--- config.mk ---
export PLATFORM = ihp-sg13g2
export DESIGN_NAME = fa_4bits_seq_ctrl
export DESIGN_NICKNAME = d
export VERILOG_FILES = /design/src/rtl/fa_seq_pkg.sv /design/src/rtl/fa_4bits.sv /design/src/rtl/fa_4bits_seq_ctrl.sv
export SDC_FILE = /design/constraint.sdc
export NUM_CORES = 1
export LEC_CHECK = 0
export BUFFER_PORTS_ARGS = -buffer_cell sg13g2_buf_4
export CAP_MARGIN = 40
export CORE_ASPECT_RATIO = 0.6
export CORE_MARGIN = 24
export CORE_UTILIZATION = 42
export DETAILED_ROUTE_END_ITERATION = 12
export PLACE_DENSITY = 0.76
export SYNTH_ARGS = -nofsm -noshare
export SYNTH_HDL_FRONTEND = slang
export SYNTH_SLANG_ARGS = --single-unit
--- constraint.sdc ---
create_clock -name clk -period 2.27 [get_ports clk]
set_input_delay 0 -clock clk [delete_from_list [all_inputs] [get_ports clk]]
set_output_delay 0 -clock clk [all_outputs]
set_load 0.05 [all_outputs]
--- src/rtl/fa_seq_pkg.sv ---
// Shared types and constants for the nibble-serial adder controller.
package fa_seq_pkg;

  localparam int unsigned NIBBLE_W = 4;

  typedef enum logic [1:0] {
    IDLE = 2'd0,
    RUN  = 2'd1,
    DONE = 2'd2
  } state_e;

  // Width of the nibble index; never narrower than one bit.
  function automatic int unsigned idx_width(input int unsigned nibbles);
    return (nibbles > 1) ? $clog2(nibbles) : 1;
  endfunction

endpackage

--- src/rtl/fa_4bits.sv ---
// 4-bit ripple-carry adder used as the shared datapath of the sequencer.
module fa_4bits
  import fa_seq_pkg::*;
(
  input  logic [NIBBLE_W-1:0] i0,
  input  logic [NIBBLE_W-1:0] i1,
  input  logic                cin,
  output logic                cout,
  output logic [NIBBLE_W-1:0] sum
);

  logic [NIBBLE_W:0] carry;

  assign carry[0] = cin;

  for (genvar i = 0; i < NIBBLE_W; i++) begin : g_bit
    assign sum[i]       = i0[i] ^ i1[i] ^ carry[i];
    assign carry[i + 1] = (i0[i] & i1[i]) | (carry[i] & (i0[i] ^ i1[i]));
  end

  assign cout = carry[NIBBLE_W];

endmodule

--- src/rtl/fa_4bits_seq_ctrl.sv ---
// Wide adder built from one fa_4bits, one nibble per cycle, LSB first.
// Optional subtract mode is enabled by defining FA_SEQ_SUB_EN.
module fa_4bits_seq_ctrl
  import fa_seq_pkg::*;
#(
  parameter int unsigned NIBBLES = 4
) (
  input  logic                          clk,
  input  logic                          rst,
  input  logic                          start,
  input  logic [NIBBLE_W*NIBBLES-1:0]   a,
  input  logic [NIBBLE_W*NIBBLES-1:0]   b,
  input  logic                          cin,
`ifdef FA_SEQ_SUB_EN
  input  logic                          sub,
`endif
  output logic                          ready,
  output logic                          busy,
  output logic                          done,
  output logic [NIBBLE_W*NIBBLES-1:0]   sum,
  output logic                          cout
);

  localparam int unsigned IDX_W = idx_width(NIBBLES);
  localparam logic [IDX_W-1:0] LAST_IDX = IDX_W'(NIBBLES - 1);

  state_e                             state_q;
  logic [IDX_W-1:0]                   idx_q;
  logic [NIBBLES-1:0][NIBBLE_W-1:0]   a_q;
  logic [NIBBLES-1:0][NIBBLE_W-1:0]   b_q;
  logic [NIBBLES-1:0][NIBBLE_W-1:0]   sum_q;
  logic                               c_q;
  logic                               cout_q;

  logic [NIBBLE_W-1:0]                nib_sum;
  logic                               nib_cout;

  fa_4bits u_fa (
    .i0   (a_q[idx_q]),
    .i1   (b_q[idx_q]),
    .cin  (c_q),
    .cout (nib_cout),
    .sum  (nib_sum)
  );

  // Handshake flags decode straight from the state register.
  assign ready = (state_q == IDLE) || (state_q == DONE);
  assign busy  = (state_q == RUN);
  assign done  = (state_q == DONE);
  assign sum   = sum_q;
  assign cout  = cout_q;

  always_ff @(posedge clk) begin
    if (rst) begin
      state_q <= IDLE;
      idx_q   <= '0;
      a_q     <= '0;
      b_q     <= '0;
      sum_q   <= '0;
      c_q     <= 1'b0;
      cout_q  <= 1'b0;
    end else begin
      case (state_q)
        IDLE, DONE: begin
          if (start) begin
            state_q <= RUN;
            idx_q   <= '0;
            a_q     <= a;
            sum_q   <= '0;
            cout_q  <= 1'b0;
`ifdef FA_SEQ_SUB_EN
            // Two's-complement subtract: invert b and force the initial carry.
            b_q     <= sub ? ~b : b;
            c_q     <= sub | cin;
`else
            b_q     <= b;
            c_q     <= cin;
`endif
          end else begin
            state_q <= IDLE;
          end
        end
        RUN: begin
          sum_q[idx_q] <= nib_sum;
          c_q          <= nib_cout;
          idx_q        <= idx_q + IDX_W'(1);
          if (idx_q == LAST_IDX) begin
            state_q <= DONE;
            cout_q  <= nib_cout;
          end
        end
        default: state_q <= IDLE;
      endcase
    end
  end

endmodule

==> results of run 1 <==
## critical path, stage by stage (launching register included)
cell	delay [ns]
dfrbpq_1	0.25
buf_1	0.25
mux4_1	0.25
a22oi_1	0.09
a221oi_1	0.34
nor2_1	0.12
or4_1	0.21
## worst max-delay path by stage
stage | start | to | slack (ns) | cells past startpoint
final | idx_q[1]$_SDFFE_PP0P_ | sum[3]$_SDFFE_PP0P_ | 0.64 | 6
after CTS | idx_q[1]$_SDFFE_PP0P_ | c_q$_SDFFE_PP0P_ | 0.63 | 6
after detailed placement | idx_q[1]$_SDFFE_PP0P_ | sum[3]$_SDFFE_PP0P_ | 0.64 | 6
after floorplan | idx_q[0]$_SDFFE_PP0P_ | sum[3]$_SDFFE_PP0P_ | 1.01 | 6
after global placement | idx_q[1]$_SDFFE_PP0P_ | c_q$_SDFFE_PP0P_ | 0.71 | 6
after global routing | idx_q[1]$_SDFFE_PP0P_ | c_q$_SDFFE_PP0P_ | 0.48 | 6
## metrics by stage
| step | area (sq um) | worst slack, ns | hold WS, ns | total power, W | util, % |
|---|---|---|---|---|---|
| 6_report | 6771 | 0.6364 | 0.004312 | 0.002123 | 60.65 |
| 5_1_grt | 6771 | 0.4818 | 0.005789 | 0.002198 | 60.65 |
| 4_1_cts | 6771 | 0.6327 | 0.0009645 | 0.002136 | 60.65 |
| 3_5_place_dp | 6140 | 0.6360 | 0.1748 | 0.001585 | 55.00 |
| 3_3_place_gp | 6140 | 0.7145 | 0.1733 | 0.001581 | 55.00 |
| 2_1_floorplan | 5387 | 1.006 | 0.1058 | 0.001508 | - |
## cell families after synthesis
group,count (synthesis)
DFF,54
AOI/OAI and AO/OA,64
xor gates and xnor gates,6
other,1
buffers and inverters,25
and+or+nand+nor,131
muxes,10
## placed cells by master, fill, tap and decap left out
| master | count |
|---|---|
| or4_1 | 1 |
| and2_1 | 5 |
| inv_1 | 9 |
| o21ai_1 | 14 |
| dfrbpq_1 | 54 |
| and3_1 | 1 |
| nor2_1 | 10 |
| tiehi | 54 |
| nand2_1 | 73 |
| nor2b_1 | 6 |
| mux4_1 | 8 |
| or2_1 | 6 |
| a22oi_1 | 6 |
| nand3b_1 | 6 |
| xor2_1 | 3 |
| a21oi_1 | 41 |
| buf_8 | 9 |
| nand3_1 | 7 |
| buf_1 | 19 |
| a221oi_1 | 2 |
| nor3_1 | 3 |
| dlygate4sd3_1 | 25 |
| mux2_1 | 2 |
| xnor2_1 | 3 |
| or3_1 | 3 |
| nand4_1 | 3 |
| nand2b_1 | 7 |
| a21o_1 | 1 |
| buf_2 | 1 |
| buf_4 | 55 |
## state kept, by name, summed over array words and instances, names as in the netlist
signal and flops:
a_q 16, b_q 16, c_q 1, cout 1
idx_q 2, state_q 2, sum 16
## report_power, final
part           switching, W  total [W]  internal (W)
clock              0.000227   0.000522      0.000295
combinational      0.000122   0.000244      0.000122
sequential        0.0000186    0.00136       0.00134
total              0.000368    0.00212       0.00175
## per-layer routing
layer	GRT usage [%]	vias up	part of all wire, %
Metal1	-	1285	-
Metal2	12.93	1020	49
Metal3	10.09	32	49
Metal4	0.08945	0	2.1
Metal5	0	-	0
## what timing repair did
action / in CTS / in global routing
hold buffers: 25 / 0
endpoints found under the hold margin: 25 / 0
setup buffers: 0 / 0
## layout make-up
type	instances	area, sq um
fillers	592	4393
clock buffers	9	212.3
clock inverters	2	10.89
multi-input cells	211	2119
repair buffers	100	1354
tie cells	54	391.9
flip-flops and latches	54	2645
inverters	7	38.10
==> impl_metrics.ini, run 1 <==
[status]
status = complete, no violations

[route]
vias = 2337
wl_per_cell_um = 23.73
antenna_left = 0
routed_wl_um = 10370
dr_wl_metal4_um = 213
drc_errors = 0
routed_via_density = 5.348
drtPass1Iterations = 4
drt_iter0_markers = 127
routed-wl-metal3_um = 5107
drt-metal2-wl_um = 5051

[global_routing]
grt_pass1_wl_um = 16270
gr-total-overflow = 0
grt.total_usage_pct = 5.702
grt_max_degree = 9
grt_pass1_vias = 2525
antenna_found_initial = 0

[timing]
hold_violations = 0
finalSetupViolations = 0
fin_crit_sh_pct = 71.97
fmaxAchievable_ghz = 0.6121
clock_skew_ns = 0.002297
grt_setup_unrepaired = false
slew_viol_final = 0
worst_pin_slew_ns = 0.3522
setup_tns_ns = 0
slew_headroom_pct = 85.96
drv_fanout = 0
fin_crit_ns = 1.634

[clock_tree]
cts.repair.resized = 0
cts_tree = done
clock_path_buffers = 2
cts.sinks = 54
clock-root-buffer = buf_8
clk_pin_slew_worst_paths_ns = 0.03
htreeDepth = 3
clock_latency_ns = 0.18
cts_buffers = 9

[synth]
synth_area_sq_mm = 0.005002
synth-xor-area-share_pct = 1.741
synthCells = 291
seq_area_frac_synth_pct = 52.89
yosys-top-cells-count = nand2_1, dfrbpq_1, a21oi_1
synth-seq-cells = 54
synth.distinct_cells = 29
muxShareOfSynthArea_pct = 6.819
yosysTopAreaCell = dfrbpq_1
synth_compound_area_share_pct = 12.11
synth_ff_type = dfrbpq_1
yosys_warnings = 1
syn_avg_cell_area_sq_um = 17.19
synth_area_leaders = dfrbpq_1, nand2_1, a21oi_1
synth_comb_area_leader = simple AND/OR/NAND/NOR gates
yosys.area_share.simple_pct = 21.69
yosys.area.top_type_share_pct = 52.89
post-synth-top-count-cell = nand2_1

[die]
die_w_um = 188.9
tap_cells = 0
fp-row-count = 21
die_h_um = 132.5
die_area_sq_mm = 0.02503
ios = 56
core-area_sq_mm = 0.01116
initial_utilization_pct = 44.81

[cells_and_area]
num_antenna_cells = 0
area_growth_syn_to_layout_pct = 35.36
layout-drive-gt1-share_pct = 14.87
fin_cells = 437
fin_nets = 473

[place]
dp_hpwl_um = 8386
placed_cells_incl_taps = 401
io_buffers = 55
gp_congestion = 0.5174

[setup_path]
reg2reg_to = sum[3]$_SDFFE_PP0P_
crit_type = reg -> reg
r2r-start = idx_q[1]$_SDFFE_PP0P_
cp.required_ns = 2.33
r2r_slack_ns = 0.64
cp_max_fo = 7
start_kind = register
ff2ff_path_depth = 6
worstPathArrival_ns = 1.69
end_kind = register

[pwr]
peakVddDrop_mv = 10.45
leakage_nw = 314.6
p_per_area_mw_per_mm2 = 313.5

[worst_hold_path]
hold_end = b_q[4]$_SDFFE_PP0P_
holdCritPathClass = in -> reg
hold_start = b[4]
min_path_cells = 3

[run]
max_cap_viol_count = 0
No activity file was read; power rests on OpenSTA's default activity.
==> run 2: changes to the inputs <==
Settings changed: PLACE_DENSITY 0.76 to 0.79.
Clock period 2.27 ns to 1.4 ns, I/O delays scaled along.
==> run 2 against run 1 <==
  * Utilization increased by 1.7 points
  * Non-clock buffer count grew 17
  * Sequential share of layout area shrank 0.99 points
  * Cell count is 3.9% higher
  * Critical path type unchanged
  * Critical endpoint is now sum[15]$_SDFFE_PP0P_
==> impl_metrics.ini, run 2 (synthesis gave the netlist of run 1 again) <==
[cells_and_area]
stdcell_area_sq_mm = 0.006956
nFillCells = 574
final_common_cell = nand2_1
num_antenna_cells = 0
final_cell_mix = nand2_1, buf_4, tiehi, dfrbpq_1, a21oi_1
utilization_pct = 62.31
layout-drive-gt1-share_pct = 16.30
fin_cells = 454
fin_nets = 490
area_growth_syn_to_layout_pct = 39.06

[pwr]
finalPower_w = 0.003474
peakVddDrop_mv = 6.432
power.share.combinational_pct = 12.1
leakage_nw = 309.0
pwr-share-clk_pct = 24.5
intPower_w = 0.002865
seq_power_share_pct = 63.4
p_per_area_mw_per_mm2 = 499.4
switchingPower_w = 0.0006091
switching_share_pct = 17.53

[global_routing]
antenna_found_initial = 0
grt_pass1_vias = 2615
grt_util_metal3_pct = 10.45
metal2_usage_pct = 13.20
top_usage_layer = Metal2
grt.total_usage_pct = 5.842
grt_use_metal4_pct = 0
gr-total-overflow = 0
grt_pass1_wl_um = 16680
grt_max_degree = 9

[timing]
drv_fanout = 0
worst_slack_ns = 0.08878
grt_setup_unrepaired = true
fmaxAchievable_ghz = 0.7626
slew_headroom_pct = 91.06
hold_violations = 0
slew_viol_final = 0
worst_pin_slew_ns = 0.2242
fin_crit_ns = 1.311
fin_crit_sh_pct = 93.66
clock_skew_ns = 0.006488
finalSetupViolations = 0

[worst_hold_path]
holdCritPathClass = in -> reg

[route]
drt-metal2-wl_um = 5204
routed-wl-metal3_um = 5177
drc_errors = 0
wl_per_cell_um = 23.28
drt_iter0_markers = 114
dr_wl_metal4_um = 185
drtPass1Iterations = 4
routed_via_density = 5.390
antenna_left = 0
routed_wl_um = 10570
vias = 2447

[die]
initial_utilization_pct = 44.81
die_area_sq_mm = 0.02503
die_h_um = 132.5
tap_cells = 0
die_w_um = 188.9
ios = 56
core-area_sq_mm = 0.01116
fp-row-count = 21

[status]
status = complete, no violations

[place]
dpl_worst_slack_ns = -0.02740
placed_cells_incl_taps = 412
io_buffers = 55
gp_congestion = 0.5204
placed_area_sq_mm = 0.006231
dp_hpwl_um = 8504

[clock_tree]
clock_path_buffers = 2
cts.sinks = 54
clock_latency_ns = 0.18
clock-root-buffer = buf_8
cts_tree = done
htreeDepth = 3
clk_pin_slew_worst_paths_ns = 0.03
cts_buffers = 9

[setup_path]
cp_max_fo = 6
worstPathArrival_ns = 1.35
cp_cell_sequence = buf_8 > mux4_1 > xor2_1 > buf_2 > nand2_1 > mux2_1 > o21ai_1
cp_top_family = multiplexers
cp.required_ns = 1.44
start_kind = register
crit_buf_inv = 2
slowest_delay_ns = 0.25
end_kind = register
crit_type = reg -> reg
cpMaxStageDelayCell = mux4_1

[run]
max_cap_viol_count = 0
[run 2: cell count changes in the layout (fill, tap and decap cells not counted), sizes merged]
| cell | delta |
|---|---|
| buf | +16 |
| dlygate4sd3 | +1 |
[run 2: power by group through the flow]
stage / clock, W / sequential, W / combinational, W
after detailed placement: 0 / 0.00222 / 0.000359
after global routing: 0.000923 / 0.00221 / 0.000462
after floorplan: 0 / 0.00222 / 0.000227
after global placement: 0 / 0.00222 / 0.000351
final: 0.000850 / 0.00220 / 0.000422
after CTS: 0.000871 / 0.00220 / 0.000406
[run 2: metrics by stage]
stage	hold slack (ns)	setup TNS, ns
2_1_floorplan	0.1058	0
3_3_place_gp	0.1711	0
3_5_place_dp	0.1745	-0.04048
4_1_cts	0.002466	0
5_1_grt	0.0004515	-0.01538
6_report	0.005666	0
[run 2: final cells by class]
cell class / count / area, sq um / area share [%]
Clock buffer: 9 / 212.3 / 3.052
Clock inverter: 2 / 10.89 / 0.1565
Inverter: 7 / 38.10 / 0.5477
Multi-Input combinational cell: 211 / 2123 / 30.52
Sequential cell: 54 / 2649 / 38.08
Tie cell: 54 / 391.9 / 5.634
Timing Repair Buffer: 117 / 1531 / 22.01
[run 2: path summary, 6_finish.rpt]
kind | depth (start not counted) | startpoint | end | slack [ns]
worst max-delay path | 7 | idx_q[1]$_SDFFE_PP0P_ | sum[15]$_SDFFE_PP0P_ | 0.09
worst min-delay path | 3 | a[2] | a_q[2]$_SDFFE_PP0P_ | 0.006
worst max register to register | 7 | idx_q[1]$_SDFFE_PP0P_ | sum[15]$_SDFFE_PP0P_ | 0.09
worst min register to register | 2 | sum[13]$_SDFFE_PP0P_ | sum[13]$_SDFFE_PP0P_ | 0.30
[run 2: what timing repair did]
| item | in CTS | in global routing |
|---|---|---|
| pin swaps | 1 | 2 |
| endpoints found under the hold margin | 26 | 0 |
| endpoints found under the setup margin | 3 | 12 |
| resized for setup | 2 | 4 |
| hold buffers | 26 | 0 |
| setup buffers | 0 | 5 |
[run 2: metal layers]
layer / part of all wire [%] / vias to the layer above
Metal5: 0 / -
Metal4: 1.8 / 0
Metal1: - / 1317
Metal3: 49 / 36
Metal2: 49 / 1094
[run 2: worst reg2reg max path, stage by stage (launching register included)]
cell      delay (ns)
dfrbpq_2        0.24
buf_8           0.11
mux4_1          0.25
xor2_1          0.14
buf_2           0.14
nand2_1         0.06
mux2_1          0.13
o21ai_1         0.10
==> run 3: changes to the inputs <==
Settings changed: BUFFER_PORTS_ARGS -buffer_cell sg13g2_buf_4 to default, DONT_BUFFER_PORTS from default to 1, PLACE_DENSITY 0.79 to 0.73.
==> run 3 against run 2 <==
  * The flow now finishes with violations (max-fanout violations)
  * Utilization down 5.3 points
  * Register-to-register slack lost 0.02 ns
  * Combinational power decreased by 11%
  * Sequential share of layout area is 3.6 points higher
  * Sequential cell count unchanged
  * Fmax is 1.2% lower
  * Global-route usage fell by 0.16 points
  * Die area unchanged
  * Largest cell class unchanged
  * Highest routed layer is now Metal5
==> impl_metrics.ini, run 3 (synthesis gave the netlist of run 1 again) <==
[route]
drc_errors = 0
routed_via_density = 5.582
routed_wl_um = 10520
vias = 2283
drt_iter0_markers = 132
drtPass1Iterations = 4
antenna_left = 0
wl_per_cell_um = 25.72

[die]
die_w_um = 188.9
core-area_sq_mm = 0.01116
ios = 56
tap_cells = 0
die_h_um = 132.5
initial_utilization_pct = 44.81
die_area_sq_mm = 0.02503
fp-row-count = 21

[global_routing]
metal2_usage_pct = 11.90
gr-total-overflow = 0
grt_pass1_wl_um = 15930
grt_max_degree = 47
grt.total_usage_pct = 5.686
grt_use_metal4_pct = 0
top_usage_layer = Metal2
grt_util_metal3_pct = 10.90
grt_pass1_vias = 2356
antenna_found_initial = 0

[setup_path]
cp_max_fo = 4
start_kind = register
cpMaxStageDelayCell = mux4_1
crit_type = reg -> reg
slowest_delay_ns = 0.24
worstPathArrival_ns = 1.36
cp_cell_sequence = buf_2 > mux4_1 > buf_1 > a21oi_1 > or3_1 > nand2_1 > o21ai_1
end_kind = register
cp.required_ns = 1.44

[timing]
grt_setup_unrepaired = false
drv_fanout = 1
fin_crit_sh_pct = 94.82
worst_pin_slew_ns = 0.4761
slew_headroom_pct = 81.01
slew_viol_final = 0
clock_skew_ns = 0.002511
fmaxAchievable_ghz = 0.7533
hold_violations = 0
fin_crit_ns = 1.327
finalSetupViolations = 0

[place]
gp_congestion = 0.5155
io_buffers = 0
placed_area_sq_mm = 0.005454
dp_hpwl_um = 8149

[clock_tree]
clock-root-buffer = buf_8
cts_buffers = 9
htreeDepth = 3
cts_tree = done
clock_path_buffers = 2
clk_pin_slew_worst_paths_ns = 0.03
cts.sinks = 54
clock_latency_ns = 0.18

[worst_hold_path]
holdCritPathClass = in -> reg

[cells_and_area]
multiInputGateArea_sq_mm = 0.002119
num_antenna_cells = 0
fin_nets = 445
final_cell_mix = nand2_1, tiehi, dfrbpq_1, a21oi_1, dlygate4sd3_1
area_growth_syn_to_layout_pct = 27.20
layout-drive-gt1-share_pct = 7.090
stdcell_area_sq_mm = 0.006363
regArea_sq_mm = 0.002651
utilization_pct = 57.00
nFillCells = 588
final_common_cell = nand2_1

[status]
violations = max-fanout violations
status = finished, violations left

[pwr]
finalPower_w = 0.003425
p_per_area_mw_per_mm2 = 538.3
peakVddDrop_mv = 5.885
leakage_nw = 339.3

[run]
max_cap_viol_count = 0
## run 3: cell count changes in the layout (fill, tap and decap cells not counted), moves of 2 or more
cell / delta
buf_4: -54
buf_1: -9
dlygate4sd3_1: +9
buf_2: +7
buf_8: +2
## run 3: per-stage QoR
stage / worst slack [ns] / hold slack [ns] / cells / TNS, ns
CTS: 0.003166 / -0.1143 / 386 / 0
detailed placement: -0.01924 / 0.08097 / 355 / -0.04092
global placement: 0.01530 / 0.08138 / 354 / 0
global route: 0.002779 / 0.04260 / 409 / 0
finish: 0.07252 / 0.02865 / 409 / 0
floorplan: 0.1362 / 0.1058 / 344 / 0
## run 3: worst paths after layout
check                                           start             endpoint  slack (ns)  cells past startpoint
worst min-delay path                              rst  sum[0]$_SDFFE_PP0P_        0.03                      2
worst max register to register  idx_q[1]$_SDFFE_PP0P_  sum[5]$_SDFFE_PP0P_        0.07                      7
worst min register to register    b_q[8]$_SDFFE_PP0P_  b_q[8]$_SDFFE_PP0P_        0.30                      2
worst max-delay path            idx_q[1]$_SDFFE_PP0P_  sum[5]$_SDFFE_PP0P_        0.07                      7
## run 3: per-layer routing
metal | routed length, um | vias to the layer above
Metal1 | - | 1228
Metal2 | 4931 | 1021
Metal3 | 5441 | 32
Metal4 | 145 | 2
Metal5 | 1 | -
## run 3: power breakdown
group / switching (W) / internal (W) / total (W)
combinational: 0.000183 / 0.000194 / 0.000377
clock: 0.000359 / 0.000477 / 0.000837
sequential: 0.0000397 / 0.00217 / 0.00221
## run 3: what timing repair did
item | in CTS | in global routing
endpoints found under the hold margin | 40 | 23
pin swaps | 2 | 3
hold buffers | 17 | 18
resized for setup | 0 | 10
endpoints found under the setup margin | 5 | 25
setup buffers | 3 | 5
## run 3: cell type report
cell class                      instances  share of cell area (%)
Clock inverter                          2                  0.1711
Multi-Input combinational cell        211                   33.30
Timing Repair Buffer                   72                   14.77
Sequential cell                        54                   41.66
Clock buffer                            9                   3.336
Tie cell                               54                   6.159
Inverter                                7                  0.5988
## run 3: critical path, delay by kind of cell (launching register included)
| kind | cells | cell delay [ns] |
|---|---|---|
| DFF | 1 | 0.22 |
| AOI/OAI and AO/OA | 2 | 0.25 |
| and+or+nand+nor | 2 | 0.27 |
| buffers and inverters | 2 | 0.21 |
| muxes | 1 | 0.24 |
